--- src/rtl/wdi_kick_pkg.sv ---
// Shared types for the watchdog-kick generator.
// State codes, counter width and terminal-count helper.
package wdi_kick_pkg;

    localparam int CNT_W = 16;

    localparam logic [1:0] ST_OFF_C    = 2'd0;
    localparam logic [1:0] ST_WAIT_C   = 2'd1;
    localparam logic [1:0] ST_RUN_C    = 2'd2;
    localparam logic [1:0] ST_STARVE_C = 2'd3;

    typedef enum logic [1:0] {
        S_OFF    = ST_OFF_C,
        S_WAIT   = ST_WAIT_C,
        S_RUN    = ST_RUN_C,
        S_STARVE = ST_STARVE_C
    } wdi_state_e;

    typedef logic [CNT_W-1:0] cnt_t;

    // Counters compare against value-1 so they fire on the Nth event.
    function automatic cnt_t term(input int unsigned v);
        return cnt_t'(v - 1);
    endfunction

endpackage

--- src/rtl/wdi_kick_tick.sv ---
// Millisecond prescaler for the watchdog-kick generator.
// Counts 0..PRESC-1, tick high on the last count; clr restarts phase.
module wdi_kick_tick
    import wdi_kick_pkg::*;
#(
    parameter int unsigned PRESC = 1000
) (
    input  logic clk,
    input  logic rst_n,
    input  logic clr,
    output logic tick
);

    if (PRESC < 1 || PRESC > 65536) begin : g_bad_presc
        $error("wdi_kick_tick: PRESC out of range");
    end

    cnt_t cnt;

    assign tick = (cnt == term(PRESC));

    always_ff @(posedge clk) begin
        if (!rst_n || clr) begin
            cnt <= '0;
        end else if (tick) begin
            cnt <= '0;
        end else begin
            cnt <= cnt + cnt_t'(1);
        end
    end

endmodule

--- src/rtl/wdi_kick_gen.sv ---
// Watchdog-kick generator: square wave on wdi while software is alive.
// Define WDI_KICK_HB_CHECK_EN to starve the watchdog on heartbeat loss.
module wdi_kick_gen
    import wdi_kick_pkg::*;
#(
    parameter int unsigned PRESC         = 1000,
    parameter int unsigned START_MS      = 100,
    parameter int unsigned HALF_MS       = 1000,
    parameter int unsigned HB_TIMEOUT_MS = 3000
) (
    input  logic       clk,
    input  logic       rst_n,
    input  logic       en,
    input  logic       hb,
    input  logic       force_starve,
    output logic       wdi_o,
    output logic       wdi_oe,
    output logic       kick,
    output logic       starve,
    output logic [1:0] state
);

    if (PRESC < 1 || START_MS < 1 || HALF_MS < 1 || HB_TIMEOUT_MS < 1)
    begin : g_bad_zero
        $error("wdi_kick_gen: parameters must be >= 1");
    end

    if (START_MS > 65536 || HALF_MS > 65536 || HB_TIMEOUT_MS > 65536)
    begin : g_bad_wide
        $error("wdi_kick_gen: terminal count exceeds counter width");
    end

    if (HB_TIMEOUT_MS <= HALF_MS) begin : g_bad_hb
        $error("wdi_kick_gen: HB_TIMEOUT_MS must exceed HALF_MS");
    end

    wdi_state_e st;
    cnt_t       ms_cnt;
    logic       tick;
    logic       tick_clr;
    logic       wait_done;
    logic       half_done;
    logic       starve_hit;

    assign state = st;

    assign wait_done = tick && (ms_cnt == term(START_MS));
    assign half_done = tick && (ms_cnt == term(HALF_MS));

    // Restart the ms phase on the edge that enters WAIT or RUN.
    assign tick_clr = en && ((st == S_OFF) ||
                             (st == S_WAIT && wait_done));

    wdi_kick_tick #(
        .PRESC (PRESC)
    ) u_tick (
        .clk   (clk),
        .rst_n (rst_n),
        .clr   (tick_clr),
        .tick  (tick)
    );

`ifdef WDI_KICK_HB_CHECK_EN
    cnt_t hb_cnt;
    logic hb_expire;

    // A heartbeat on the expiry tick still counts as alive.
    assign hb_expire  = tick && !hb &&
                        (hb_cnt == term(HB_TIMEOUT_MS));
    assign starve_hit = force_starve || hb_expire;

    always_ff @(posedge clk) begin
        if (!rst_n || !en || st != S_RUN || hb) begin
            hb_cnt <= '0;
        end else if (tick) begin
            hb_cnt <= hb_cnt + cnt_t'(1);
        end
    end
`else
    logic hb_unused;

    assign hb_unused  = hb;
    assign starve_hit = force_starve;
`endif

    always_ff @(posedge clk) begin
        if (!rst_n) begin
            st     <= S_OFF;
            wdi_o  <= 1'b0;
            wdi_oe <= 1'b0;
            kick   <= 1'b0;
            starve <= 1'b0;
            ms_cnt <= '0;
        end else begin
            kick <= 1'b0;
            if (!en) begin
                st     <= S_OFF;
                wdi_oe <= 1'b0;
                starve <= 1'b0;
                ms_cnt <= '0;
            end else begin
                unique case (st)
                    S_OFF: begin
                        st     <= S_WAIT;
                        ms_cnt <= '0;
                    end
                    S_WAIT: begin
                        if (wait_done) begin
                            st     <= S_RUN;
                            wdi_oe <= 1'b1;
                            wdi_o  <= 1'b0;
                            ms_cnt <= '0;
                        end else if (tick) begin
                            ms_cnt <= ms_cnt + cnt_t'(1);
                        end
                    end
                    S_RUN: begin
                        // Starving takes the edge even when a toggle is due.
                        if (starve_hit) begin
                            st     <= S_STARVE;
                            starve <= 1'b1;
                        end else if (half_done) begin
                            wdi_o  <= ~wdi_o;
                            kick   <= 1'b1;
                            ms_cnt <= '0;
                        end else if (tick) begin
                            ms_cnt <= ms_cnt + cnt_t'(1);
                        end
                    end
                    S_STARVE: begin
                        wdi_oe <= 1'b1;
                        starve <= 1'b1;
                    end
                endcase
            end
        end
    end

endmodule

--- config.mk ---
export PLATFORM = asap7
export DESIGN_NAME = wdi_kick_gen
export DESIGN_NICKNAME = d
export VERILOG_FILES = /design/src/rtl/wdi_kick_pkg.sv /design/src/rtl/wdi_kick_tick.sv /design/src/rtl/wdi_kick_gen.sv
export SDC_FILE = /design/constraint.sdc
export NUM_CORES = 1
export LEC_CHECK = 0
export ABC_AREA = 1
export BUFFER_PORTS_ARGS = -buffer_cell BUFx2_ASAP7_75t_R
export CAP_MARGIN = 10
export CORE_UTILIZATION = 55
export CORNER = TC
export CTS_CLUSTER_SIZE = 14
export DETAILED_ROUTE_END_ITERATION = 10
export PLACE_DENSITY_LB_ADDON = 0.25
export SYNTH_ARGS = -nofsm -noshare
export SYNTH_HDL_FRONTEND = slang
export SYNTH_HIERARCHICAL = 1
export SYNTH_MINIMUM_KEEP_SIZE = 0
export SYNTH_SLANG_ARGS = --single-unit
--- constraint.sdc ---
# times in ps, capacitances in fF
create_clock -name clk -period 566 [get_ports clk]
set_input_delay 113.2 -clock clk [delete_from_list [all_inputs] [get_ports clk]]
set_output_delay 113.2 -clock clk [all_outputs]
set_load 10 [all_outputs]
### Word level (Yosys, flattened, before mapping)

Cells that the tools add are included.
W data, S select, Z words.

| cells by class | value |
|---|---|
| mux-type cells | 17 |
| add/sub/neg operators | 2 |
| bitwise operators | 4 |
| reductions and logical operators | 20 |
| eq/ne operators | 10 |

Operators by type and width:

| kind | number |
|---|---|
| $mux W16 | 4 |
| $pmux W16 S3 | 1 |
| $add A16 B1 Y16 const B | 2 |
| $eq A16 B10 Y1 const B | 2 |
| $eq A16 B7 Y1 const B | 1 |
| $ne A2 B2 Y1 const B | 4 |
| $reduce_and A2 Y1 | 4 |
| $mux W1 | 6 |
| $pmux W1 S2 | 3 |
| $pmux W2 S3 | 1 |
| $reduce_bool A2 Y1 | 3 |
| $reduce_and A5 Y1 | 1 |
| $eq A2 B2 Y1 const B | 2 |
| $logic_and A1 B1 Y1 | 4 |
| $mux W2 | 2 |
| $not A1 Y1 | 4 |
| $reduce_or A4 Y1 | 1 |
| $reduce_and A3 Y1 | 1 |
| $reduce_bool A3 Y1 | 1 |
| $eq A2 B1 Y1 const B | 1 |
| $logic_not A2 Y1 | 1 |
| $logic_or A1 B1 Y1 | 2 |
| $reduce_or A2 Y1 | 1 |
| $logic_not A1 Y1 | 1 |

| storage, ports and cells | value |
|---|---|
| register bits | 38 |
| output and inout bits | 6 |

### Logic depth before layout (Yosys ltp)

Gate-level depths: netlist (run 1).

| logic depth | value |
|---|---|
| word-level depth | 7 |
| depth in mapped cells | 14 |
| gate-level depth less buffers | 12 |

### Hierarchy

Netlist (run 1), hierarchy kept.

By module, submodules not included:

| module | area an instance (sq um) | cells an instance | seq. area each (sq um) | instances |
|---|---|---|---|---|
| wdi_kick_gen | 20.951 | 157 | 6.415 | 1 |
| wdi_kick_tick | 15.965 | 134 | 4.666 | 1 |

### Worst setup path after synthesis (run 1)

Ideal clock, no wire load.

| timing | value |
|---|---|
| path type | reg2reg |
| from | reg u_tick.cnt[9] |
| to | reg u_tick.cnt[11] |
| path slack | 200.5 ps |
| library setup time | 20.7 ps |
| data arrival time | 344.8 ps |
| cell stages (with the launch flop) | 15 |
| path buffers | 2 |
| cells stage by stage | DFFHQNx1 -> BUFx6f -> NOR2x1 -> NAND2x1 -> INVx1 -> AND4x2 -> NAND2x2 -> NOR2x2 -> NAND3x2 -> NOR2x1 -> OA211x2 -> NOR2x1 -> OAI21x1 -> BUFx12f -> AOI21x1 |

| between the ends | value |
|---|---|
| longest elaborated chain between the ends | 7 |
| elaborated cells between the ends (all ways) | 8 |
| those cells by class | 1 x add/sub; 1 x eq/ne; 6 x reduce/logical |

Ends and longest elaborated chain:

| what | RTL line | text |
|---|---|---|
| start: declaration | wdi_kick_tick.sv:18 | `cnt_t cnt;` |
| start signal: assignment | wdi_kick_tick.sv:28 | `cnt <= cnt + cnt_t'(1);` |
| $eq A16 B10 Y1 | wdi_kick_tick.sv:20 | `assign tick = (cnt == term(PRESC));` |
| via tick | wdi_kick_gen.sv:39 | `logic tick;` |
| $logic_and A1 B1 Y1 | wdi_kick_gen.sv:47 | `assign wait_done = tick && (ms_cnt == term(START_MS));` |
| $logic_and A1 B1 Y1 | wdi_kick_gen.sv:52 | `(st == S_WAIT && wait_done));` |
| $logic_or A1 B1 Y1 | wdi_kick_gen.sv:51 | `assign tick_clr = en && ((st == S_OFF) \|\|` |
| $logic_and A1 B1 Y1 | wdi_kick_gen.sv:51 |  |
| via tick_clr | wdi_kick_gen.sv:40 | `logic tick_clr;` |
| $logic_or A1 B1 Y1 | wdi_kick_tick.sv:23 | `if (!rst_n \|\| clr) begin` |
| $reduce_or A2 Y1 (no line) | n/a |  |

The timed path passes the listed nets, and every way through them passes these cells.
A chain may end at the register's enable or synchronous reset.

### Worst setup path in the final report (run 1)

| timing | value |
|---|---|
| from | reg u_tick.cnt[9] |
| to | reg u_tick.cnt[14] |

The elaborated chain is that of the path after synthesis.

==> results.md, run 1 <==
* Worst EP required at between 600 and 700 ps
* WL M3 at about 220 um
* Post-synth top area cell: DFFHQNx1
* Slew headroom at 0.423
* Placed Cells at ~350
* RSZ-0062 raised after global routing: false
* Die area at just over 100 sq um
* Worst-path fanout max at 16
* Largest net degree at the start of global routing at 17
* First-pass GRT wire length at ~870 um
* Placer Congestion at ~0.56
* Actual slew at the worst max-slew pin at 185 ps
* Footprint of the multi-input gates at ~22 sq um
* TritonCTS clock tree: built
* Drt drc at 0
* GRT Util Overall at 0.0661
* Seq cells post-synth at 38
* Design Area, Final at between 30 and 40 sq um
* Routed WL per cell at about 1.4 um
* Status: completed
* Fin crit share at 0.750
* Non-Filler Instances at 360
* CTS Buf Count at 5
* FF+latch area at 11.1 sq um
* CP startpoint kind: register
* Detailed-route via count at about 2100
* Fmax at approximately 2.4 GHz
* Initial cell density of the core at 0.559
* P per Cell Area at a little over 4000 nW/um^2
* Synth Warn # at 33
* Sw power at around 0.000035 W
* Top post-synthesis cells by area: DFFHQNx1 (30%), NOR2x1 (12%), NAND2x1 (8.5%)
* R2R Setup Slk at approximately 140 ps
* Top FF cell, synth: DFFHQNx1
* Mapped Avg Cell Area at approximately 0.13 sq um
* Vias in the first global route at 2047
* Slew Limit Fails at 0
* Max-cap violations at 0
* Placed cell areas at about 38 sq um
* Clk slew on worst S/H paths at about 40 ps
* # diodes at 0
* H-tree depth at 2
* CP endpoint kind: register
* Internal power at about 0.00013 W
* Min cycle time layout at 424 ps
* Core area at ~66 sq um
* Most common cell in the synthesized netlist: NOR2x1
* Part of the power in combinational logic at 0.046
* Seq/Total Area, Yosys at 0.300
* Area delta synth->final at 6.59%
* Hold Vio Cnt, Final at 0
* Root Driver: BUFx2
* CP Class: reg -> reg
* Total iterations of the first detailed-routing run at 2
* Worst-Skew Late Latency at about 56 ps
* Initial DRC count at 46
* Highest routed metal layer: M5
* M4 Wirelength at 34 um
* Area share of the largest cell type after synthesis at 0.300
* Worst hold path type: reg -> reg
* PortBufs at 9
* Total Wirelength at around 490 um
* DP HPWL at about 380 um
* Seq pwr share at 0.495
* Switching share of power at 0.218
* Sink Count at 38
* Synth cell count leaders: NOR2x1 (51), INVx1 (40), DFFHQNx1 (38)
* Cell Area, Synth at approximately 37 sq um
* Fin util at 0.596
* Peak VDD IR at roughly 1700 uV
* Post-synthesis cell type count at 34
* CTS Buffer Depth at 2
* Share of layout cells above drive strength 1 at 0.247
* Setup TNS at 0 ps
* M2 wire length at 235 um
* Total gr overflow at 0
* Final nets at between 300 and 400
* Crit path arrival time at roughly 460 ps
* Clock share of power at 0.459
* Antenna-violating nets left at 0
* Height of the die at slightly above 10 um
* Syn Inst Count at around 290
* Async SR Flop Fraction at 0
* Static leakage at 32.7 nW
* Top Ports at 11
* Die W at 10.2 um
* CTS Hold Bufs at 0
* Vias/cell at 5.86
* Fillers at 368
* Setup Buffers After CTS at 0
* Final setup vio count at 0
* Placement Rows at 30
* Post-synthesis net count at around 300
* Worst Skew at 6.07 ps
* Post-CTS resize count at 0
[layout by cell type, fill, tap and decap left out, drive strengths merged]
cell type,n
AND2,5
AND3,9
AND4,4
AND5,1
AO21,8
AOI21,6
AOI211,1
BUF,16
DFFHQN,38
INV,48
NAND2,42
NAND3,15
NOR2,66
NOR3,3
OA21,2
OA211,1
OAI21,15
OR2,1
OR3,2
OR4,1
XNOR2,5
XOR2,11
[worst paths after layout]
kind | from | to | cells after the start
setup / recovery | u_tick/cnt[9]$_SDFF_PP0_ | u_tick/cnt[14]$_SDFF_PP0_ | 12
hold / removal | starve$_SDFFE_PN0P_ | starve$_SDFFE_PN0P_ | 2
setup reg to reg | u_tick/cnt[9]$_SDFF_PP0_ | u_tick/cnt[14]$_SDFF_PP0_ | 12
hold reg to reg | starve$_SDFFE_PN0P_ | starve$_SDFFE_PN0P_ | 2
[kinds of logic (layout without fill, tap and decap cells)]
logic type / count (synthesis) / count (layout) / share of synthesized area
AOI/OAI and AO/OA: 33 / 33 / 0.0991
xor gates and xnor gates: 16 / 16 / 0.0699
buffers and inverters: 55 / 64 / 0.0952
DFF: 38 / 38 / 0.300
and+or+nand+nor: 149 / 149 / 0.436
[power groups by stage]
stage                     sequential (W)  combinational (W)   clock, W
after floorplan                0.0000836         0.00000726          0
after global placement         0.0000837         0.00000756          0
after detailed placement       0.0000837         0.00000754          0
after CTS                      0.0000800         0.00000756  0.0000751
after global routing           0.0000800         0.00000789  0.0000775
final                          0.0000800         0.00000749  0.0000741
[worst max-delay path, stage by stage (launching register included)]
cell and delay, ps:
DFFHQNx1 89, NOR2x1 28, NAND2x1 29, INVx1 12
AND4x2 25, NAND2x2 22, NOR2x2 19, NAND3x2 17
NOR2x1 19, OA211x2 36, NOR2x1 15, OAI21x1 62
AOI21x1 29
[sequential cells by signal, summed over array words and instances (netlist names)]
register    cells
wdi_o           1
wdi_oe          1
u_tick/cnt     16
state           2
starve          1
ms_cnt         16
kick            1
[layer usage]
metal / track usage / vias to the layer above
M3: 0.121 / 68
M6: 0 / 0
M2: 0.165 / 1130
M4: 0.0210 / 6
M7: 0 / -
M1: - / 907
M5: 0.0151 / 0
[cell type report]
class,instances,share of cell area
timing repair buffer,9,0.0167
tap,60,0.0445
multi-input combinational,198,0.567
clock buffer,7,0.0315
inverter,47,0.0567
sequential,38,0.282
clock inverter,1,0.00185
[metrics by stage]
step                power [W]  hold slack, ps  setup WS (ps)
finish               0.000162            65.7            142
global route         0.000165            67.8            123
CTS                  0.000163            66.5            140
detailed placement  0.0000912            68.3            152
global placement    0.0000913            67.2            152
floorplan           0.0000909            70.5            201
No activity file was read; power rests on OpenSTA's default activity.
==> run 2, diff against run 1 <==
- clock period: 566 -> 390 ps (I/O delays scaled with it)
==> run 2 against run 1 <==
  * Sequential cell count stayed put
  * Worst setup slack worse by 120 ps
  * Design area is 1.9% higher
  * Via count is 1.6% higher
  * Global-route usage down 0.081 points
  * First-iteration DRC count is 8.7% lower
==> results.md, run 2 (synthesized netlist as in run 1, its figures left out) <==
* Worst-Skew Late Latency at 53 ps (-2 ps)
* CP Class: reg -> reg
* Detailed-route via count at 2145 (+1.6%)
* Total gr overflow at 0 (unchanged)
* M2 Usage GRT at 0.167 (+0.00182)
* Placer Congestion at 0.556 (-1.3%)
* Die area at 104 sq um (unchanged)
* Hold Vio Cnt, Final at 0 (unchanged)
* Internal power at 0.000150 W (+19%)
* Root Driver: BUFx2
* Commonest non-fill, non-tap cell in the layout: NOR2x1
* Final setup vio count at 0 (unchanged)
* Antenna-violating nets left at 0 (unchanged)
* R2R cell count at 13 (+1)
* Placement Rows at 30 (unchanged)
* Peak VDD IR at 1280 uV (-24%)
* CTS Buf Count at 5 (unchanged)
* R2R Path End: u_tick/cnt[15]$_SDFF_PP0_
* Most used routing layer in global routing: M2
* Routed WL per cell at 1.33 um (-2.6%)
* Clk slew on worst S/H paths at 34 ps (-6 ps)
* Slew headroom at 0.782 (+0.359)
* Switching share of power at 0.236 (+0.0176)
* R2R Setup Slk at 18 ps (-123 ps)
* Total iterations of the first detailed-routing run at 3 (+1)
* GRT Util Overall at 0.0653 (-0.000807)
* Initial cell density of the core at 0.559 (unchanged)
* RR Startpoint: u_tick/cnt[6]$_SDFF_PP0_
* Min cycle time layout at 372 ps (-52.5 ps)
* Static leakage at 34.6 nW (+5.8%)
* Crit path arrival time at 411 ps (-54 ps)
* CP endpoint kind: register
* Top Ports at 11 (unchanged)
* Total Wirelength at 498 um (+1.2%)
* Final nets at 318 (+4.6%)
* Worst Skew at 4.41 ps (-1.67 ps)
* Grt M3 use at 0.115 (-0.00588)
* Seq pwr share at 0.591 (+0.096)
* Non-Filler Instances at 374 (+3.9%)
* Part of the power in combinational logic at 0.059 (+0.013)
* Max-cap violations at 0 (unchanged)
* Fin worst setup slack at 18.0 ps (-123 ps)
* Status: completed
* RSZ-0062 raised after global routing: false
* Height of the die at 10.2 um (unchanged)
* Sink Count at 38 (unchanged)
* Largest net degree at the start of global routing at 15 (-2)
* Fin crit share at 0.954 (+0.204)
* PortBufs at 9 (unchanged)
* Slew Limit Fails at 0 (unchanged)
* P per Cell Area at 4900 nW/um^2 (+19%)
* First-pass GRT wire length at 860 um (-1.6%)
* Core area at 66.0 sq um (unchanged)
* Critical path capture point: u_tick/cnt[15]$_SDFF_PP0_
* Fmax at 2.69 GHz (+14%)
* Share of layout cells above drive strength 1 at 0.280 (+0.0336)
* Die W at 10.2 um (unchanged)
* Sw power at 0.0000464 W (+31%)
* Worst slack at placement at 18.3 ps (-134 ps)
* Placed Cells at 362 (+2.8%)
* H-tree depth at 2 (unchanged)
* GRT M4 Usage at 0.0206 (-0.000403)
* Critical path launch point: u_tick/cnt[6]$_SDFF_PP0_
* DP HPWL at 397 um (+5.0%)
* Drt drc at 0 (unchanged)
* # diodes at 0 (unchanged)
* Clock share of power at 0.349 (-0.110)
* Worst EP required at 429 ps (-177 ps)
* Worst-path fanout max at 12 (-4)
* Setup TNS at 0 ps (unchanged)
* Area delta synth->final at 8.57%
* CTS Buffer Depth at 2 (unchanged)
* Worst hold path type: in -> reg
* Initial DRC count at 42 (-8.7%)
* CP startpoint kind: register
* TritonCTS clock tree: built
* Vias/cell at 5.74 (-2.2%)
* Actual slew at the worst max-slew pin at 69.7 ps (-115 ps)
* Vias in the first global route at 2051 (+0.20%)
* Commonest non-fill, non-tap cells in the layout: NOR2x1 (51), INVx1 (40), DFFHQNx1 (38), NAND2x1 (36)
## run 2: how the worst min path moves through the flow
| stage | start | endpoint | slack, ps | depth (start not counted) |
|---|---|---|---|---|
| 4_1_cts | rst_n | wdi_o$_SDFFE_PN0P_ | 37 | 3 |
| 6_report | rst_n | wdi_o$_SDFFE_PN0P_ | 39 | 3 |
| 3_5_place_dp | starve$_SDFFE_PN0P_ | starve$_SDFFE_PN0P_ | 67 | 2 |
| 5_1_grt | rst_n | wdi_o$_SDFFE_PN0P_ | 35 | 3 |
| 2_1_floorplan | wdi_o$_SDFFE_PN0P_ | wdi_o$_SDFFE_PN0P_ | 70 | 2 |
| 3_3_place_gp | starve$_SDFFE_PN0P_ | starve$_SDFFE_PN0P_ | 67 | 2 |
## run 2: critical path, stage by stage, from the launching register on
cell and delay (ps):
DFFHQNx1 69, NOR2x1 28, NAND2x1 25, INVx1 11, AND4x2 25, NAND2x2 22, NOR2x2 19, NAND3x2 17
NOR2x1 19, OA211x2 36, NOR2x1 15, OAI21x1 14, BUFx3 36, AOI21x1 19
## run 2: per-stage QoR
step,utilization,hold WS [ps],cell area (sq um),total power (W)
2_1_floorplan,-,70.5,36.9,0.000132
3_3_place_gp,0.590,67.1,39.0,0.000133
3_5_place_dp,0.590,67.0,39.0,0.000133
4_1_cts,0.602,37.1,39.7,0.000198
5_1_grt,0.607,35.3,40.1,0.000203
6_report,0.607,38.7,40.1,0.000197
## run 2: cell type report
cell class                      instances  area [sq um]
Clock buffer                            8         0.758
Fill cell                             383          26.0
Inverter                               47          2.23
Multi-Input combinational cell        198          22.3
Sequential cell                        38          11.1
Tap cell                               60          1.75
Timing Repair Buffer                   23          1.94
## run 2: repair_timing
| item | 4_1_cts | 5_1_grt |
|---|---|---|
| endpoints found under the setup margin | 0 | 6 |
| hold buffers | 0 | 0 |
| setup buffers | 0 | 4 |
| gates resized for setup | 0 | 0 |
## run 2: layer usage
layer	share of wire	routed length, um
M4	0.060	30
M6	0	0
M2	0.49	246
M7	0	0
M3	0.43	214
M5	0.014	7
## run 2: power by group through the flow
stage	combinational, W	sequential (W)	clock, W
finish	0.0000117	0.000116	0.0000686
global route	0.0000122	0.000116	0.0000741
CTS	0.0000118	0.000116	0.0000705
detailed placement	0.0000117	0.000121	0
global placement	0.0000117	0.000121	0
floorplan	0.0000105	0.000121	0
